$ cat config.mk
export PLATFORM = ihp-sg13g2
export DESIGN_NAME = fetch_unit
export DESIGN_NICKNAME = d
export VERILOG_FILES = /design/src/rtl/rv32i_types.sv /design/src/rtl/fetch_fifo.sv /design/src/rtl/fetch_unit.sv
export SDC_FILE = /design/constraint.sdc
export NUM_CORES = 1
export LEC_CHECK = 0
export CAP_MARGIN = 20
export CORE_UTILIZATION = 35
export DETAILED_ROUTE_END_ITERATION = 12
export DONT_BUFFER_PORTS = 1
export GPL_ROUTABILITY_DRIVEN = 1
export SYNTH_ARGS = -nofsm -noshare
export SYNTH_HDL_FRONTEND = slang
export SYNTH_SLANG_ARGS = --single-unit
$ cat constraint.sdc
create_clock -name clk -period 1.5 [get_ports clk]
set_input_delay 0 -clock clk [delete_from_list [all_inputs] [get_ports clk]]
set_output_delay 0 -clock clk [all_outputs]
set_load 0.02 [all_outputs]
$ cat src/rtl/rv32i_types.sv
// Shared RV32I types: opcode encodings, register index, fetch FSM state
// and the fetch buffer entry layout.
package rv32i_types;

    typedef enum logic [6:0] {
        op_lui   = 7'b0110111,
        op_auipc = 7'b0010111,
        op_jal   = 7'b1101111,
        op_jalr  = 7'b1100111,
        op_br    = 7'b1100011,
        op_load  = 7'b0000011,
        op_store = 7'b0100011,
        op_imm   = 7'b0010011,
        op_reg   = 7'b0110011,
        op_csr   = 7'b1110011
    } rv32i_opcode;

    typedef logic [4:0] rv32i_reg;

    typedef enum logic [1:0] {
        FETCH   = 2'd0,
        WAIT    = 2'd1,
        DISCARD = 2'd2
    } fetch_state_t;

    typedef struct packed {
        logic [31:0] pc;
        logic [31:0] instr;
    } fetch_entry_t;

endpackage

$ cat src/rtl/fetch_fifo.sv
// Fetch buffer: DEPTH-entry FIFO of {pc, instr} with a synchronous flush.
// Flush wins over a same-cycle push or pop; pointers and count reset asynchronously.
module fetch_fifo
    import rv32i_types::*;
#(
    parameter int DEPTH = 2
) (
    input  logic                   clk_i,
    input  logic                   rst_ni,
    input  logic                   push_i,
    input  logic                   pop_i,
    input  logic                   flush_i,
    input  fetch_entry_t           wdata_i,
    output fetch_entry_t           rdata_o,
    output logic [$clog2(DEPTH):0] count_o
);

    localparam int AW = $clog2(DEPTH);
    localparam int CW = AW + 1;

    fetch_entry_t  mem_q [DEPTH];
    logic [AW-1:0] wr_ptr_q, wr_ptr_d;
    logic [AW-1:0] rd_ptr_q, rd_ptr_d;
    logic [CW-1:0] count_q, count_d;
    logic          do_push;
    logic          do_pop;

    assign do_push = push_i && !flush_i && (count_q != CW'(DEPTH));
    assign do_pop  = pop_i && !flush_i && (count_q != '0);

    always_comb begin
        wr_ptr_d = wr_ptr_q;
        rd_ptr_d = rd_ptr_q;
        count_d  = count_q;
        if (flush_i) begin
            wr_ptr_d = '0;
            rd_ptr_d = '0;
            count_d  = '0;
        end else begin
            if (do_push) wr_ptr_d = wr_ptr_q + AW'(1);
            if (do_pop)  rd_ptr_d = rd_ptr_q + AW'(1);
            case ({do_push, do_pop})
                2'b10:   count_d = count_q + CW'(1);
                2'b01:   count_d = count_q - CW'(1);
                default: count_d = count_q;
            endcase
        end
    end

    always_ff @(posedge clk_i or negedge rst_ni) begin
        if (!rst_ni) begin
            wr_ptr_q <= '0;
            rd_ptr_q <= '0;
            count_q  <= '0;
        end else begin
            wr_ptr_q <= wr_ptr_d;
            rd_ptr_q <= rd_ptr_d;
            count_q  <= count_d;
        end
    end

    // Storage needs no reset: the consumer masks the head with count != 0.
    always_ff @(posedge clk_i) begin
        if (do_push) mem_q[wr_ptr_q] <= wdata_i;
    end

    assign rdata_o = mem_q[rd_ptr_q];
    assign count_o = count_q;

endmodule

$ cat src/rtl/fetch_unit.sv
// RV32I fetch stage: owns the PC, issues single-outstanding memory requests,
// buffers returned words and presents the head entry (with sliced fields) to decode.
module fetch_unit
    import rv32i_types::*;
#(
    parameter logic [31:0] RESET_PC  = 32'h0000_0060,
    parameter int          BUF_DEPTH = 2
) (
    input  logic         clk,
    input  logic         rst,
    output logic         inst_read,
    output logic [31:0]  inst_addr,
    input  logic         inst_resp,
    input  logic [31:0]  inst_rdata,
    output logic         id_valid,
    input  logic         id_ready,
    output logic [31:0]  id_pc,
    output logic [31:0]  id_instr,
    output rv32i_opcode  id_opcode,
    output logic [2:0]   id_funct3,
    output logic [6:0]   id_funct7,
    output rv32i_reg     id_rs1,
    output rv32i_reg     id_rs2,
    output rv32i_reg     id_rd,
    input  logic         redirect,
    input  logic [31:0]  redirect_pc,
    output fetch_state_t dbg_state
);

    // Handshakes: a memory request is live while inst_read is high and retires on the
    // single inst_resp pulse; a decode transfer happens on a cycle with id_valid && id_ready.

    localparam int CW = $clog2(BUF_DEPTH) + 1;

    fetch_state_t  state_q, state_d;
    logic [31:0]   fetch_pc_q, fetch_pc_d;
    logic [CW-1:0] buf_count;
    logic [CW-1:0] count_next;
    logic          push;
    logic          pop;
    logic          outstanding_next;
    logic          space;
    fetch_entry_t  head;

    assign push = (state_q == WAIT) && inst_resp && !redirect;
    assign pop  = id_valid && id_ready && !redirect;

    // Occupancy after this cycle, counting a request that is still in flight.
    always_comb begin
        if (redirect) count_next = '0;
        else count_next = buf_count + {{(CW-1){1'b0}}, push} - {{(CW-1){1'b0}}, pop};
    end
    assign outstanding_next = (state_q != FETCH) && !inst_resp;
    assign space = (int'(count_next) + int'(outstanding_next)) < BUF_DEPTH;

    always_ff @(posedge clk or negedge rst) begin
        if (!rst) begin
            state_q    <= FETCH;
            fetch_pc_q <= RESET_PC;
        end else begin
            state_q    <= state_d;
            fetch_pc_q <= fetch_pc_d;
        end
    end

    always_comb begin
        state_d    = state_q;
        fetch_pc_d = fetch_pc_q;
        if (redirect) begin
            fetch_pc_d = redirect_pc & ~32'h3;
            // A request still in flight must be drained before the target can issue.
            if (state_q == FETCH || inst_resp) state_d = WAIT;
            else state_d = DISCARD;
        end else begin
            case (state_q)
                FETCH: begin
                    if (space) state_d = WAIT;
                end
                WAIT: begin
                    if (inst_resp) begin
                        fetch_pc_d = fetch_pc_q + 32'd4;
                        state_d    = space ? WAIT : FETCH;
                    end
                end
                DISCARD: begin
                    if (inst_resp) state_d = space ? WAIT : FETCH;
                end
                default: state_d = FETCH;
            endcase
        end
    end

    always_comb begin
        inst_read = (state_q != FETCH);
        inst_addr = fetch_pc_q;
        id_valid  = (buf_count != '0);
        id_pc     = id_valid ? head.pc    : 32'h0;
        id_instr  = id_valid ? head.instr : 32'h0;
        id_opcode = rv32i_opcode'(id_instr[6:0]);
        id_funct3 = id_instr[14:12];
        id_funct7 = id_instr[31:25];
        id_rs1    = id_instr[19:15];
        id_rs2    = id_instr[24:20];
        id_rd     = id_instr[11:7];
        dbg_state = state_q;
    end

    fetch_fifo #(
        .DEPTH(BUF_DEPTH)
    ) u_fifo (
        .clk_i   (clk),
        .rst_ni  (rst),
        .push_i  (push),
        .pop_i   (pop),
        .flush_i (redirect),
        .wdata_i ({fetch_pc_q, inst_rdata}),
        .rdata_o (head),
        .count_o (buf_count)
    );

endmodule

$ cat ihp-sg13g2_excerpts/config.mk
# Some lines of ihp-sg13g2/config.mk
# A value set with ?= is a default, which the design's own settings replace.
export DONT_USE_CELLS += \
sg13g2_lgcp_1 \
sg13g2_sighold \
sg13g2_slgcp_1 \
sg13g2_dfrbp_2
export MIN_ROUTING_LAYER    ?= Metal2
export MAX_ROUTING_LAYER    ?= Metal5
$ cat ihp-sg13g2_excerpts/tech.lef
# Some lines of ihp-sg13g2/lef/sg13g2_tech.lef
LAYER Metal1
  TYPE ROUTING ;
  DIRECTION HORIZONTAL ;
  PITCH 0.42 ;
  WIDTH 0.16 ;
END Metal1
LAYER Metal2
  TYPE ROUTING ;
  DIRECTION VERTICAL ;
  PITCH 0.48 ;
  WIDTH 0.20 ;
END Metal2
LAYER Metal3
  TYPE ROUTING ;
  DIRECTION HORIZONTAL ;
  PITCH 0.42 ;
  WIDTH 0.20 ;
END Metal3
LAYER Metal4
  TYPE ROUTING ;
  DIRECTION VERTICAL ;
  PITCH 0.48 ;
  WIDTH 0.20 ;
END Metal4
LAYER Metal5
  TYPE ROUTING ;
  DIRECTION HORIZONTAL ;
  PITCH 0.42 ;
  WIDTH 0.20 ;
END Metal5
# Some lines of ihp-sg13g2/lef/sg13g2_stdcell.lef
SITE CoreSite
  CLASS CORE ;
  SIZE 0.48 BY 3.78 ;
END CoreSite
$ cat ihp-sg13g2_excerpts/setRC.tcl
# Some lines of ihp-sg13g2/setRC.tcl
# kohm/um and pF/um, for estimates until the routed wires are extracted.
set_layer_rc -layer Metal2 -resistance 2.53519E-03 -capacitance 1.69121E-04
set_layer_rc -layer Metal3 -resistance 1.54329E-03 -capacitance 1.82832E-04
set_layer_rc -layer Metal4 -resistance 6.31424E-04 -capacitance 1.66454E-04
set_layer_rc -layer Metal5 -resistance 6.84051E-04 -capacitance 8.57431E-05
set_wire_rc -signal -resistance 2.07259E-03 -capacitance 1.73072E-04
set_wire_rc -clock -resistance 2.48603E-03 -capacitance 1.44812E-04
$ cat ihp-sg13g2_excerpts/cells.lib
/* Excerpt of the cell library that the flow read, with its values unchanged. It holds, for a
   selection of cell families, the type with the most instances after synthesis (run 1). Some cells
   of the worst setup path after layout (run 1) are included. Delay tables are given for some arcs
   of that path. Where several tables fit an arc's edges, the slowest sets its delay; tables that
   set no delay on this path are left out. The other tables are samples, cut to their first index
   points. Other cells, attributes and tables are omitted. */
/* ihp-sg13g2/lib/sg13g2_stdcell_typ_1p20V_25C.lib */
library (sg13g2_stdcell_typ_1p20V_25C) {
  delay_model : table_lookup;
  capacitive_load_unit (1,pf);
  leakage_power_unit : "1pW";
  time_unit : "1ns";
  voltage_unit : "1V";
  input_threshold_pct_fall : 50;
  input_threshold_pct_rise : 50;
  nom_temperature : 25;
  nom_voltage : 1.2;
  output_threshold_pct_fall : 50;
  output_threshold_pct_rise : 50;
  slew_lower_threshold_pct_fall : 20;
  slew_lower_threshold_pct_rise : 20;
  slew_upper_threshold_pct_fall : 80;
  slew_upper_threshold_pct_rise : 80;
  operating_conditions (sg13g2_stdcell_typ_1p20V_25C) {
    process : 1;
    temperature : 25;
    voltage : 1.2;
  }
  power_lut_template (POWER_7x7ds1) {
    variable_1 : input_transition_time;
    variable_2 : total_output_net_capacitance;
  }
  lu_table_template (TIMING_DELAY_7x7ds1) {
    variable_1 : input_net_transition;
    variable_2 : total_output_net_capacitance;
  }
  power_lut_template (passive_POWER_7x1ds1) {
    variable_1 : input_transition_time;
  }
  cell (sg13g2_a21oi_1) {
    area : 9.072;
    cell_leakage_power : 114.477;
    pin (Y) {
      direction : "output";
      function : "!((A1*A2)+B1)";
      max_capacitance : 0.3;
      timing () {
        related_pin : "B1";
        timing_sense : negative_unate;
        timing_type : combinational;
        when : "(A1 * !A2)";
        cell_rise (TIMING_DELAY_7x7ds1) {
          index_1 ("0.0186, 0.0966, 0.174, 0.3294, 0.6408, 1.263, 2.5074");
          index_2 ("0.001, 0.0234, 0.039, 0.0648, 0.108, 0.18, 0.3");
          values ( \
            "0.0442518, 0.177882, 0.26846, 0.41776, 0.667508, 1.08338, 1.7764", \
            "0.0714742, 0.213119, 0.303945, 0.453705, 0.703854, 1.11994, 1.81422", \
            "0.0880628, 0.246723, 0.338496, 0.488213, 0.738568, 1.15557, 1.84807", \
            "0.110441, 0.306734, 0.407092, 0.56081, 0.811394, 1.22783, 1.92065", \
            "0.141166, 0.397947, 0.520893, 0.695059, 0.958079, 1.3774, 2.0701", \
            "0.181362, 0.523613, 0.681658, 0.900786, 1.2082, 1.66193, 2.36418", \
            "0.233712, 0.687653, 0.901985, 1.1898, 1.58521, 2.13159, 2.91669" \
          );
        }
      }
    }
    pin (A1) {
      direction : "input";
      capacitance : 0.00301392;
    }
    pin (A2) {
      direction : "input";
      capacitance : 0.00304949;
    }
    pin (B1) {
      direction : "input";
      capacitance : 0.00287829;
    }
  }
  cell (sg13g2_buf_1) {
    area : 7.2576;
    cell_leakage_power : 110.317;
    pin (X) {
      direction : "output";
      function : "A";
      max_capacitance : 0.3;
    }
    pin (A) {
      direction : "input";
      capacitance : 0.00226339;
    }
  }
  cell (sg13g2_buf_2) {
    area : 9.072;
    pin (X) {
      direction : "output";
      function : "A";
      max_capacitance : 0.6;
      timing () {
        related_pin : "A";
        timing_sense : positive_unate;
        timing_type : combinational;
        cell_fall (TIMING_DELAY_7x7ds1) {
          index_1 ("0.0186, 0.0966, 0.174, 0.3294, 0.6408, 1.263, 2.5074");
          index_2 ("0.001, 0.0468, 0.078, 0.1296, 0.216, 0.36, 0.6");
          values ( \
            "0.0610477, 0.122568, 0.157706, 0.215185, 0.311077, 0.470558, 0.736255", \
            "0.0973287, 0.160149, 0.195372, 0.252816, 0.348678, 0.508213, 0.773823", \
            "0.121182, 0.185907, 0.221283, 0.278717, 0.374545, 0.533945, 0.799671", \
            "0.154834, 0.224317, 0.259635, 0.317004, 0.4127, 0.572011, 0.837483", \
            "0.200369, 0.278554, 0.314848, 0.371552, 0.466412, 0.625818, 0.890958", \
            "0.25536, 0.348347, 0.386094, 0.442896, 0.537948, 0.696205, 0.961124", \
            "0.323575, 0.436744, 0.478766, 0.539276, 0.635419, 0.794093, 1.05872" \
          );
        }
      }
    }
    pin (A) {
      direction : "input";
      capacitance : 0.00261926;
    }
  }
  cell (sg13g2_dfrbpq_1) {
    area : 48.9888;
    cell_leakage_power : 510.516;
    pin (Q) {
      direction : "output";
      function : "IQ";
      max_capacitance : 0.3;
    }
    pin (CLK) {
      direction : "input";
      capacitance : 0.00276968;
      internal_power () {
        rise_power (passive_POWER_7x1ds1) {
          index_1 ("0.0186, 0.0966");
          values ( \
            "0.0110468, 0.0106605" \
          );
        }
      }
    }
    pin (D) {
      direction : "input";
      capacitance : 0.00141962;
    }
    pin (RESET_B) {
      direction : "input";
      capacitance : 0.00508666;
    }
    ff (IQ,IQN) {
      clear : "RESET_B'";
      clocked_on : "CLK";
      next_state : "D";
    }
  }
  cell (sg13g2_mux2_1) {
    area : 18.144;
    cell_leakage_power : 246.339;
    pin (X) {
      direction : "output";
      function : "(!S*A0)+(S*A1)";
      max_capacitance : 0.3;
      internal_power () {
        related_pin : "S";
        rise_power (POWER_7x7ds1) {
          index_1 ("0.0186, 0.0966");
          index_2 ("0.001, 0.0234, 0.039");
          values ( \
            "0.00907677, 0.00945737, 0.00948487", \
            "0.00898543, 0.00934673, 0.00940513" \
          );
        }
      }
    }
    pin (A0) {
      direction : "input";
      capacitance : 0.00278055;
    }
    pin (A1) {
      direction : "input";
      capacitance : 0.00288461;
    }
    pin (S) {
      direction : "input";
      capacitance : 0.00505031;
    }
  }
  cell (sg13g2_nand2_1) {
    area : 7.2576;
    cell_leakage_power : 81.2456;
    pin (Y) {
      direction : "output";
      function : "!(A*B)";
      max_capacitance : 0.3;
    }
    pin (A) {
      direction : "input";
      capacitance : 0.00288593;
    }
    pin (B) {
      direction : "input";
      capacitance : 0.00297812;
    }
  }
}
# Cells and area after synthesis (run 1), for the excerpt's cell types
# synth_cell_usage
cell	count	area_um2
dfrbpq_1	160	7838.2
mux2_1	123	2231.7
nand2_1	99	718.5
a21oi_1	68	616.9
buf_1	68	493.5
buf_2	23	208.7
other types (28)	235	2500.2
total	776	14607.7

# Cell delays on the worst setup path of the routed design (run 1)
# With extracted wires. A load is pins plus wire; the timer also models wire resistance, so a delay can differ from the table's value at that load.
# layout_path_start
path_kind	register -> output
launch_clk_at_ns	0.3652
# layout_arcs
cell	pins	edge_in_out	wire_delay_in_ns	in_slew_ns	fanout	load_pF	arc_delay_ns	t_out_ns
dfrbpq_1	CLK -> Q	rise -> rise	0.0000	0.0275	2	0.0075	0.1796	0.5448
buf_1	A -> X	rise -> rise	0.0001	0.0407	7	0.0313	0.1468	0.6916
nor2_1	B -> Y	rise -> fall	0.0002	0.1334	2	0.0067	0.0707	0.7625
buf_1	A -> X	fall -> fall	0.0000	0.0509	4	0.0327	0.1424	0.9049
buf_2	A -> X	fall -> fall	0.0013	0.1070	8	0.0387	0.1518	1.0580
buf_1	A -> X	fall -> fall	0.0009	0.0728	5	0.0243	0.1337	1.1926
a21oi_1	B1 -> Y	fall -> rise	0.0002	0.0818	1	0.0249	0.2149	1.4077
# layout_path_end
arrival_time_ns	1.4082
required_time_ns	1.5000
slack_ns	0.0918

==> results.ini, run 1 <==
[logic_synthesis]
ys_seq_area_frac = 0.5366
ys_warn_count = 1
ys_top_cells_by_area = dfrbpq_1 (54%), mux2_1 (15%), nand2_1 (4.9%)
ys.flop_type = dfrbpq_1
ys_types = 34
synthCells = 776
synth-seq-cells = 160
synth_top_cell_by_area = dfrbpq_1
avgSynthCellArea_um2 = 18.82
syn-cell-area_um2 = 14610
yosys.area.top_type_share = 0.5366

[setup_path]
rr_worst_depth = 8
startpoint = u_fifo.count_o[1]
cp_cell_sequence = buf_1 -> nor2_1 -> buf_1 -> buf_2 -> buf_1 -> a21oi_1
path_max_fanout = 8
crit_top_cell = buf_1
worstReg2RegEnd = inst_addr[4]
cp_slowest_stage_delay_ns = 0.21
ff2ff_setup_slack_ns = 0.11
cp.required_ns = 1.50
critical_path_class = reg2out
critPathSlowestCell = a21oi_1
arrival_ns = 1.41
r2r-start = dbg_state[0]
end_kind = output pin
worst_setup_path_start_kind = flop

[floorplan]
die_h_um = 239.3
core_area_um2 = 40870
num_tap_cells = 0
die_area_um2 = 57260
die_w_um = 239.3
ioPinCount = 201
initial_core_util = 0.3574
rows = 53

[layout]
fillers = 2314
antenna_cells = 0
layout-drive-gt1-share = 0.1077
area_growth_pct = 30.47
final_area_um2 = 19060
layout.nets = 1157

[status]
outcome = finished, violations left
violations = max-fanout violations

[sta]
clock_skew_ns = 0.006965
grt_setup_unrepaired = yes
max_slew_margin = 0.8865
drv_fanout = 1
hold_viol = 0
clock.fmax_mhz = 710.1
setup_violations = 0
tns_ns = 0
slew_viol_final = 0
finalCriticalPeriod_ns = 1.408
tightest_slew_ns = 0.2845
hold_slack_ns = 0.04746
period_share = 0.9388

[worst_hold_path]
worst_hold_path_type = in2reg
min_path_cells = 5
whs_endpoint = u_fifo.mem_q[0][38]
hp-start = inst_resp

[cts]
cts-buffers-inserted = 49
insertion_delay_ns = 0.37
cts_sinks = 160
clkTransAtPathRegs_ns = 0.03
h-tree-depth = 5
clockRootBuffer = buf_8
tritoncts = built
cts_buffer_depth = 3

[power]
power.leakage_nw = 1512
p_comb_frac = 0.165
p_int_mw = 12.35
p_clk_frac = 0.296
ir_worst_vdd_mv = 11.01
power_density_nw_per_um2 = 812.3
switchingPower_mw = 3.126
switching_share = 0.2019
p_seq_frac = 0.539

[route]
wirelength_um = 30790
final_antenna_net_count = 0
drcViolationCount = 0
drt-pass1-iter-count = 4
vias = 6029
dr.first_iter.drc_count = 320
via_per_inst = 5.552
wl_per_cell_um = 28.35

[grt]
grt_pass1_vias = 6302
track_usage = 0.06989
grt_overflow = 0
antenna_found_initial = 0
grt_first_pass_wirelength_um = 45690
grt_max_degree = 41

[place]
dp_hpwl_um = 22130
portBuffers = 0
placed_cell_area_um2 = 15820
gp_congestion = 0.5385

[flow_run]
max_cap_viol_count = 0

## sequential cells by signal, summed over array words and instances (netlist names)
name	count
u_fifo.mem_q	124
dbg_state	2
inst_addr	30
u_fifo.rd_ptr_q	1
u_fifo.wr_ptr_q	1
u_fifo.count_o	2
## cells in the mapped netlist (all sizes together) (4+ instances only)
cell type	number
nor2b	5
buf	103
nand2b	67
inv	11
nand4	14
xnor2	15
and2	6
o21ai	29
nand2	99
mux2	125
nor3	7
nand3	11
dfrbpq	160
nor4	10
or2	4
xor2	16
a21oi	68
nor2	13
## area by class of cell
type | count | area, um^2 | share of cell area
flip-flops and latches | 160 | 7838 | 0.4113
tie cells | 128 | 929.0 | 0.04874
inverters | 11 | 61.69 | 0.003237
multi-input cells | 500 | 5782 | 0.3034
clock buffers | 49 | 1504 | 0.07892
repair buffers | 238 | 2943 | 0.1544
## repair_timing
item	4_1_cts	5_1_grt
resized for setup	0	13
hold endpoints to repair	140	0
setup buffers	0	1
hold buffers	98	0
endpoints found under the setup margin	0	28
## critical path, delay by kind of cell, from the launching register on
kind	cells	cell delay, ns
compound gates	1	0.21
buf+inv	4	0.57
simple gates	1	0.07
flops	1	0.18
## stage by stage
stage	cells	total power, mW	util	worst slack, ns
6_report	1086	15.48	0.4663	0.09183
5_1_grt	1086	16.10	0.4663	-0.04575
4_1_cts	1073	15.54	0.4631	0.01935
3_5_place_dp	926	10.70	0.3871	0.09413
3_3_place_gp	926	10.61	0.3871	0.1082
2_1_floorplan	902	10.09	-	0.2003
## cell usage in the layout, fill, tap and decap left out, drive strengths merged, types with 4 or more instances in the layout
cell         instances
nand2               99
and2                 6
o21ai               29
dlygate4sd3         98
inv                 11
or2                  4
mux2               125
tielo                4
xnor2               15
nand4               14
tiehi              124
nor3                 7
nand2b              67
a21oi               68
xor2                16
nor2b                5
dfrbpq             160
nor4                10
nand3               11
nor2                13
buf                189
## kinds of logic after synthesis
group                  Yosys count  share of synthesized area
multiplexers                   125                     0.1555
AND/OR/NAND/NOR                244                     0.1458
other                            2                  0.0009937
flip-flops                     160                     0.5366
buffers and inverters          114                    0.06732
XOR/XNOR                        31                    0.03080
AO/OA/AOI/OAI                  100                    0.06297
## power groups by stage
stage	combinational (mW)	clock, mW	sequential (mW)
floorplan	1.83	0	8.27
global placement	2.24	0	8.37
global route	2.80	4.82	8.48
finish	2.55	4.59	8.34
CTS	2.54	4.64	8.37
detailed placement	2.29	0	8.41
## worst max path at each step
stage               cells past startpoint            end
floorplan                               8  inst_addr[19]
global placement                        6  inst_addr[22]
detailed placement                      8  inst_addr[21]
CTS                                     6      id_pc[24]
global route                            6      id_pc[26]
finish                                  6      id_pc[31]
## layer usage
layer   wire length [um]  part of all wire  GRT usage  up-vias
Metal5                 0                 0          0        -
Metal4               341             0.011          0        0
Metal3             13990              0.45     0.1143       73
Metal2             16460              0.53     0.1710     2754
Metal1                 -                 -          -     3202
(Power assumes the default switching activity.)
==> run 2: changes to the inputs <==
--- a/config.mk
+++ b/config.mk
@@ -6,10 +6,12 @@
 export NUM_CORES = 1
 export LEC_CHECK = 0
 export CAP_MARGIN = 20
-export CORE_UTILIZATION = 35
+export CORE_UTILIZATION = 50
 export DETAILED_ROUTE_END_ITERATION = 12
 export DONT_BUFFER_PORTS = 1
 export GPL_ROUTABILITY_DRIVEN = 1
+export PLACE_DENSITY = 0.68
 export SYNTH_ARGS = -nofsm -noshare
 export SYNTH_HDL_FRONTEND = slang
+export SYNTH_HIERARCHICAL = 1
 export SYNTH_SLANG_ARGS = --single-unit
==> run 2 against run 1 <==
- the run still ends with max-fanout violations unresolved
- sequential power decreased by 9.0%
- clock skew is 0.0024 ns lower
- design area down 1.8%
- largest cell class unchanged
- fmax barely moved
- combinational power is 33% lower
- wire length down 4.9%
- synthesized cell count shrank 10%
- global-route usage grew 1.7 points
- core utilization up 17 points
- die area is 24% lower
- first-iteration DRC count down 25%
- clock-buffer cell count is the same
==> results.ini, run 2 <==
[logic_synthesis]
avgSynthCellArea_um2 = 21.63  ; was 18.82 um^2
synthCells = 697  ; was 776
syn-cell-area_um2 = 15080  ; was 14610 um^2
synth.most_common_cell = mux2_1  ; was dfrbpq_1
ys.flop_type = dfrbpq_1  ; unchanged
ys_warn_count = 4  ; was 1
synth_top_cell_by_area = dfrbpq_1  ; unchanged
synth-seq-cells = 164  ; was 160
yosys.area.top_type_share = 0.5329  ; was 0.5366
ys_top_cells_by_area = dfrbpq_1 (53%), mux2_1 (23%), and2_1 (4.2%)  ; was dfrbpq_1 (54%), mux2_1 (15%), nand2_1 (4.9%)
ys_seq_area_frac = 0.5329  ; was 0.5366
ys_types = 37  ; was 34
netlist_top_cells_count = mux2_1 (188), dfrbpq_1 (164), and2_1 (70)  ; was dfrbpq_1 (160), mux2_1 (123), nand2_1 (99)

[power]
power.leakage_nw = 818.3  ; was 1512 nW
ir_worst_vdd_mv = 14.14  ; was 11.01 mV
p_clk_frac = 0.331  ; was 0.296
p_comb_frac = 0.123  ; was 0.165
switchingPower_mw = 2.518  ; was 3.126 mW
p_seq_frac = 0.547  ; was 0.539
power_density_nw_per_um2 = 742.0  ; was 812.3 nW/um^2
switching_share = 0.1813  ; was 0.2019
power_mw = 13.89  ; was 15.48 mW
p_int_mw = 11.37  ; was 12.35 mW

[floorplan]
core_area_um2 = 29470  ; was 40870 um^2
rows = 45  ; was 53
initial_core_util = 0.5115  ; was 0.3574
die_area_um2 = 43530  ; was 57260 um^2
die_h_um = 208.7  ; was 239.3 um
num_tap_cells = 0  ; unchanged
ioPinCount = 201  ; unchanged
die_w_um = 208.7  ; was 239.3 um

[sta]
setup_ws_ns = 0.09280  ; was 0.09183 ns
finalCriticalPeriod_ns = 1.407  ; was 1.408 ns
clock.fmax_mhz = 710.6  ; was 710.1 MHz
drv_fanout = 1  ; unchanged
period_share = 0.9381  ; was 0.9388
tightest_slew_ns = 0.3570  ; was 0.2845 ns
grt_setup_unrepaired = no  ; was yes
max_slew_margin = 0.8576  ; was 0.8865
slew_viol_final = 0  ; unchanged
setup_violations = 0  ; unchanged
clock_skew_ns = 0.004572  ; was 0.006965 ns
hold_viol = 0  ; unchanged

[route]
wirelength_um = 29290  ; was 30790 um
final_antenna_net_count = 0  ; unchanged
drt-pass1-iter-count = 4  ; unchanged
vias = 5619  ; was 6029
dr.first_iter.drc_count = 239  ; was 320
drcViolationCount = 0  ; unchanged
wl_per_cell_um = 29.80  ; was 28.35 um
via_per_inst = 5.716  ; was 5.552

[place]
place_inst = 834  ; was 926
placed_cell_area_um2 = 15740  ; was 15820 um^2
place_worst_setup_slack_ns = -0.01524  ; was 0.09413 ns
dp_hpwl_um = 20870  ; was 22130 um
portBuffers = 0  ; unchanged
gp_congestion = 0.5460  ; was 0.5385

[worst_hold_path]
worst_hold_path_type = in2reg  ; unchanged
hp-start = inst_resp  ; unchanged

[layout]
largest_reg_flops = 128  ; was 124
regMostFlops = u_fifo/mem_q  ; was u_fifo.mem_q
layout-drive-gt1-share = 0.09563  ; was 0.1077
antenna_cells = 0  ; unchanged
final_cell_mix = mux2_1 (188), dfrbpq_1 (163), tiehi (128)  ; was dfrbpq_1 (160), tiehi (124), mux2_1 (123)
finish.utilization = 0.6350  ; was 0.4663
layout.nets = 1050  ; was 1157
final_area_um2 = 18720  ; was 19060 um^2
finalNonFillerCells = 983  ; was 1086
area_growth_pct = 24.13  ; was 30.47%
final_common_cell = mux2_1  ; was dfrbpq_1

[cts]
tritoncts = built  ; unchanged
clockRootBuffer = buf_8  ; unchanged
cts-buffers-inserted = 49  ; unchanged
clkTransAtPathRegs_ns = 0.03  ; about the same
cts_buffer_depth = 3  ; unchanged
cts_sinks = 164  ; was 160
insertion_delay_ns = 0.37  ; about the same
h-tree-depth = 5  ; unchanged

[status]
violations = max-fanout violations  ; unchanged
outcome = finished, violations left  ; unchanged

[grt]
grt_overflow = 0  ; unchanged
track_usage = 0.08709  ; was 0.06989
antenna_found_initial = 0  ; unchanged
grt_first_pass_wirelength_um = 43090  ; was 45690 um
grt_max_degree = 57  ; was 41
grt_pass1_vias = 5998  ; was 6302

[setup_path]
end_kind = flop  ; was output pin
path_max_fanout = 6  ; was 8
startpoint = dbg_state[1]  ; was u_fifo.count_o[1]
r2r-start = dbg_state[1]  ; was dbg_state[0]
worst_setup_path_start_kind = flop  ; unchanged
critical_path_class = reg2reg  ; was reg2out
arrival_ns = 1.65  ; was 1.41 ns
cp.required_ns = 1.75  ; was 1.50 ns

[flow_run]
max_cap_viol_count = 0  ; unchanged

==> run 2: cell count changes in the layout (fill, tap and decap cells not counted), sizes merged, moves of 20 or more <==
cell	previous run	this run
a21oi	68	11
and2	6	70
buf	189	149
dlygate4sd3	98	78
mux2	125	192
nand2	99	43
nand2b	67	2
==> run 2: logic make-up after synthesis <==
logic type,Yosys count,synth area share
xor+xnor,28,0.02696
buf+inv,86,0.06992
other cells,2,0.0009627
compound gates,45,0.02731
simple gates,180,0.1105
mux,192,0.2315
flops,164,0.5329
==> run 2: metrics by stage <==
step	hold slack, ns	TNS, ns
after floorplan	0.05272	0
after global placement	0.05502	0
after detailed placement	0.05455	-0.1165
after CTS	0.04369	0
after global routing	0.02334	0
final	0.02352	0
==> run 2: cell type report <==
| type | instances | area (um^2) |
|---|---|---|
| tie cells | 134 | 972.5 |
| flip-flops and latches | 164 | 8036 |
| multi-input cells | 445 | 5988 |
| repair buffers | 178 | 2145 |
| clock buffers | 49 | 1504 |
| fillers | 1394 | 10760 |
| clock inverters | 4 | 21.77 |
| inverters | 9 | 48.99 |
==> run 2: worst paths after layout <==
path / slack (ns) / to / cells after the start
max in group asynchronous: 0.66 / inst_addr[15] / 3
max: 0.09 / u_fifo/count_o[1] / 7
min: 0.02 / inst_addr[3] / 5
min reg2reg: 0.32 / u_fifo/mem_q[1][52] / 1
min in group asynchronous: 0.22 / inst_addr[11] / 1
max reg2reg: 0.09 / u_fifo/count_o[1] / 7
==> run 2: power groups by stage <==
stage,combinational (mW),clock (mW),sequential (mW)
after floorplan,1.25,0,7.57
after global placement,1.46,0,7.60
after detailed placement,1.50,0,7.65
after CTS,1.69,4.65,7.60
after global routing,1.85,4.84,7.67
final,1.70,4.59,7.59
==> run 2: what timing repair did <==
action / in CTS / in global routing
hold endpoints to repair: 136 / 0
resized for setup: 0 / 12
pin swaps: 1 / 1
setup buffers: 2 / 2
hold buffers: 78 / 0
endpoints found under the setup margin: 19 / 120
==> run 2: routing by layer <==
layer / wire length, um / track usage
Metal2: 15730 / 0.2132
Metal5: 0 / 0
Metal3: 13190 / 0.1417
Metal4: 373 / 0.0004088
==> run 2: critical path: stages, from the launching register on <==
cell           delay, ns
dfrbpq_1            0.17
nand3b_1            0.13
nor2_1              0.16
buf_1               0.17
nor2b_1             0.13
a22oi_1             0.08
a21oi_1             0.08
dlygate4sd3_1       0.37
==> run 3: changes to the inputs <==
--- a/config.mk
+++ b/config.mk
@@ -11,6 +11,8 @@
 export DONT_BUFFER_PORTS = 1
 export GPL_ROUTABILITY_DRIVEN = 1
 export PLACE_DENSITY = 0.68
+export RECOVER_POWER = 50
+export SLEW_MARGIN = 20
 export SYNTH_ARGS = -nofsm -noshare
 export SYNTH_HDL_FRONTEND = slang
 export SYNTH_HIERARCHICAL = 1
==> run 3 against run 2 <==
- the flow still finishes with violations (max-fanout violations)
- fmax fell by 0.50%
- worst setup slack got worse by 0.0071 ns
- register-to-register slack about the same
- die area unchanged
- combinational power is essentially flat
- critical path type unchanged
- largest power group unchanged
- highest routed layer unchanged
==> results.ini, run 3 (synthesized netlist as in run 2, its figures left out) <==
[grt]
grt_overflow = 0  ; unchanged
track_usage = 0.08709  ; unchanged
grt_max_degree = 57  ; unchanged
antenna_found_initial = 0  ; unchanged
grt_first_pass_wirelength_um = 43090  ; unchanged
grt_pass1_vias = 5998  ; unchanged

[layout]
largest_reg_flops = 128  ; unchanged
layout-drive-gt1-share = 0.08749  ; was 0.09563
final_common_cell = mux2_1  ; unchanged
antenna_cells = 0  ; unchanged
layout.nets = 1050  ; unchanged
finalNonFillerCells = 983  ; unchanged
final_cell_mix = mux2_1 (188), dfrbpq_1 (163), tiehi (128)  ; unchanged
area_growth_pct = 23.90  ; was 24.13%
finish.utilization = 0.6338  ; was 0.6350
regMostFlops = u_fifo/mem_q  ; unchanged

[sta]
hold_viol = 0  ; unchanged
max_slew_margin = 0.8582  ; was 0.8576
drv_fanout = 1  ; unchanged
slew_viol_final = 0  ; unchanged
hold_slack_ns = 0.02316  ; was 0.02352 ns
finalCriticalPeriod_ns = 1.414  ; was 1.407 ns
period_share = 0.9428  ; was 0.9381
clock.fmax_mhz = 707.1  ; was 710.6 MHz
tightest_slew_ns = 0.3555  ; was 0.3570 ns
grt_setup_unrepaired = no  ; unchanged
clock_skew_ns = 0.004520  ; was 0.004572 ns
setup_violations = 0  ; unchanged

[route]
drcViolationCount = 0  ; unchanged
final_antenna_net_count = 0  ; unchanged
vias = 5612  ; was 5619
dr.first_iter.drc_count = 259  ; was 239
wl_per_cell_um = 29.77  ; was 29.80 um
drt-pass1-iter-count = 4  ; unchanged
via_per_inst = 5.709  ; was 5.716
wirelength_um = 29260  ; was 29290 um

[power]
power_density_nw_per_um2 = 743.0  ; was 742.0 nW/um^2
power.leakage_nw = 818.7  ; was 818.3 nW
ir_worst_vdd_mv = 14.14  ; about the same

[floorplan]
initial_core_util = 0.5115  ; unchanged
die_w_um = 208.7  ; unchanged
rows = 45  ; unchanged
core_area_um2 = 29470  ; unchanged
num_tap_cells = 0  ; unchanged
die_area_um2 = 43530  ; unchanged
die_h_um = 208.7  ; unchanged
ioPinCount = 201  ; unchanged

[setup_path]
worst_setup_path_start_kind = flop  ; unchanged
critPathSlowestCell = dlygate4sd3_1  ; unchanged
path_max_fanout = 6  ; unchanged
cp_cell_sequence = nand3b_1 -> nor2_1 -> buf_1 -> nor2b_1 -> a22oi_1 -> a21oi_1 -> dlygate4sd3_1  ; unchanged
cp_top_family = buffers and inverters  ; unchanged
cp_slowest_stage_delay_ns = 0.37  ; about the same
cp.required_ns = 1.75  ; about the same
r2r-start = dbg_state[1]  ; unchanged
arrival_ns = 1.66  ; was 1.65 ns
path_buf_inv = 2  ; unchanged
end_kind = flop  ; unchanged
critical_path_class = reg2reg  ; unchanged
startpoint = dbg_state[1]  ; unchanged

[flow_run]
max_cap_viol_count = 0  ; unchanged

[place]
dp_hpwl_um = 20870  ; unchanged
gp_congestion = 0.5460  ; unchanged
portBuffers = 0  ; unchanged
place_inst = 834  ; unchanged

[cts]
cts_sinks = 164  ; unchanged
cts-buffers-inserted = 49  ; unchanged
clockRootBuffer = buf_8  ; unchanged
cts_buffer_depth = 3  ; unchanged
h-tree-depth = 5  ; unchanged
insertion_delay_ns = 0.37  ; about the same
clkTransAtPathRegs_ns = 0.03  ; about the same
tritoncts = built  ; unchanged

[worst_hold_path]
hp-start = inst_resp  ; unchanged
worst_hold_path_type = in2reg  ; unchanged

[status]
outcome = finished, violations left  ; unchanged
violations = max-fanout violations  ; unchanged

## run 3: cell type report
class / count / area, um^2
fillers: 1401 / 10790
flip-flops and latches: 164 / 8036
multi-input cells: 445 / 5988
repair buffers: 178 / 2110
clock buffers: 49 / 1504
tie cells: 134 / 972.5
inverters: 9 / 48.99
clock inverters: 4 / 21.77
## run 3: repair_timing
| item | 4_1_cts | 5_1_grt |
|---|---|---|
| endpoints found under the hold margin | 136 | 0 |
| endpoints found under the setup margin | 19 | 120 |
| pin swaps | 1 | 1 |
| setup buffers | 2 | 2 |
| hold buffers | 78 | 0 |
| resized for setup | 0 | 12 |
## run 3: path summary, 6_finish.rpt
path                            depth (start not counted)                  end  slack [ns]
worst max-delay path                                    7    u_fifo/count_o[1]        0.09
worst min-delay path                                    5         inst_addr[3]        0.02
worst max register to register                          7    u_fifo/count_o[1]        0.09
worst min register to register                          1  u_fifo/mem_q[1][52]        0.32
max in group asynchronous                               3        inst_addr[15]        0.65
min in group asynchronous                               1        inst_addr[11]        0.22
## run 3: report_power, final
| part | total (mW) | switching (mW) | internal [mW] |
|---|---|---|---|
| Combinational | 1.70 | 0.732 | 0.964 |
| Sequential | 7.59 | 0.358 | 7.23 |
| Clock | 4.59 | 1.42 | 3.17 |
| Total | 13.9 | 2.51 | 11.4 |
## run 3: worst min-delay path, stage by stage
cell and delay [ns]:
nand3b_1 0.05, buf_2 0.12, nor2_1 0.06, xnor2_1 0.08
o21ai_1 0.05
## run 3: per-layer routing
metal | wire (um) | GRT usage | up-vias
Metal1 | - | - | 2939
Metal2 | 15790 | 0.2132 | 2603
Metal3 | 13180 | 0.1417 | 70
Metal4 | 293 | 0.0004088 | 0
Metal5 | 0 | 0 | -
## run 3: through the flow
step                cell area [um^2]  total power, mW  worst slack [ns]  setup TNS [ns]
floorplan                      16040            8.823            0.1189               0
global placement               15740            9.058           0.03975               0
detailed placement             15740            9.150          -0.01524         -0.1165
CTS                            18560            13.94           0.01189               0
global route                   18680            14.36          0.003088               0
finish                         18680            13.88           0.08575               0
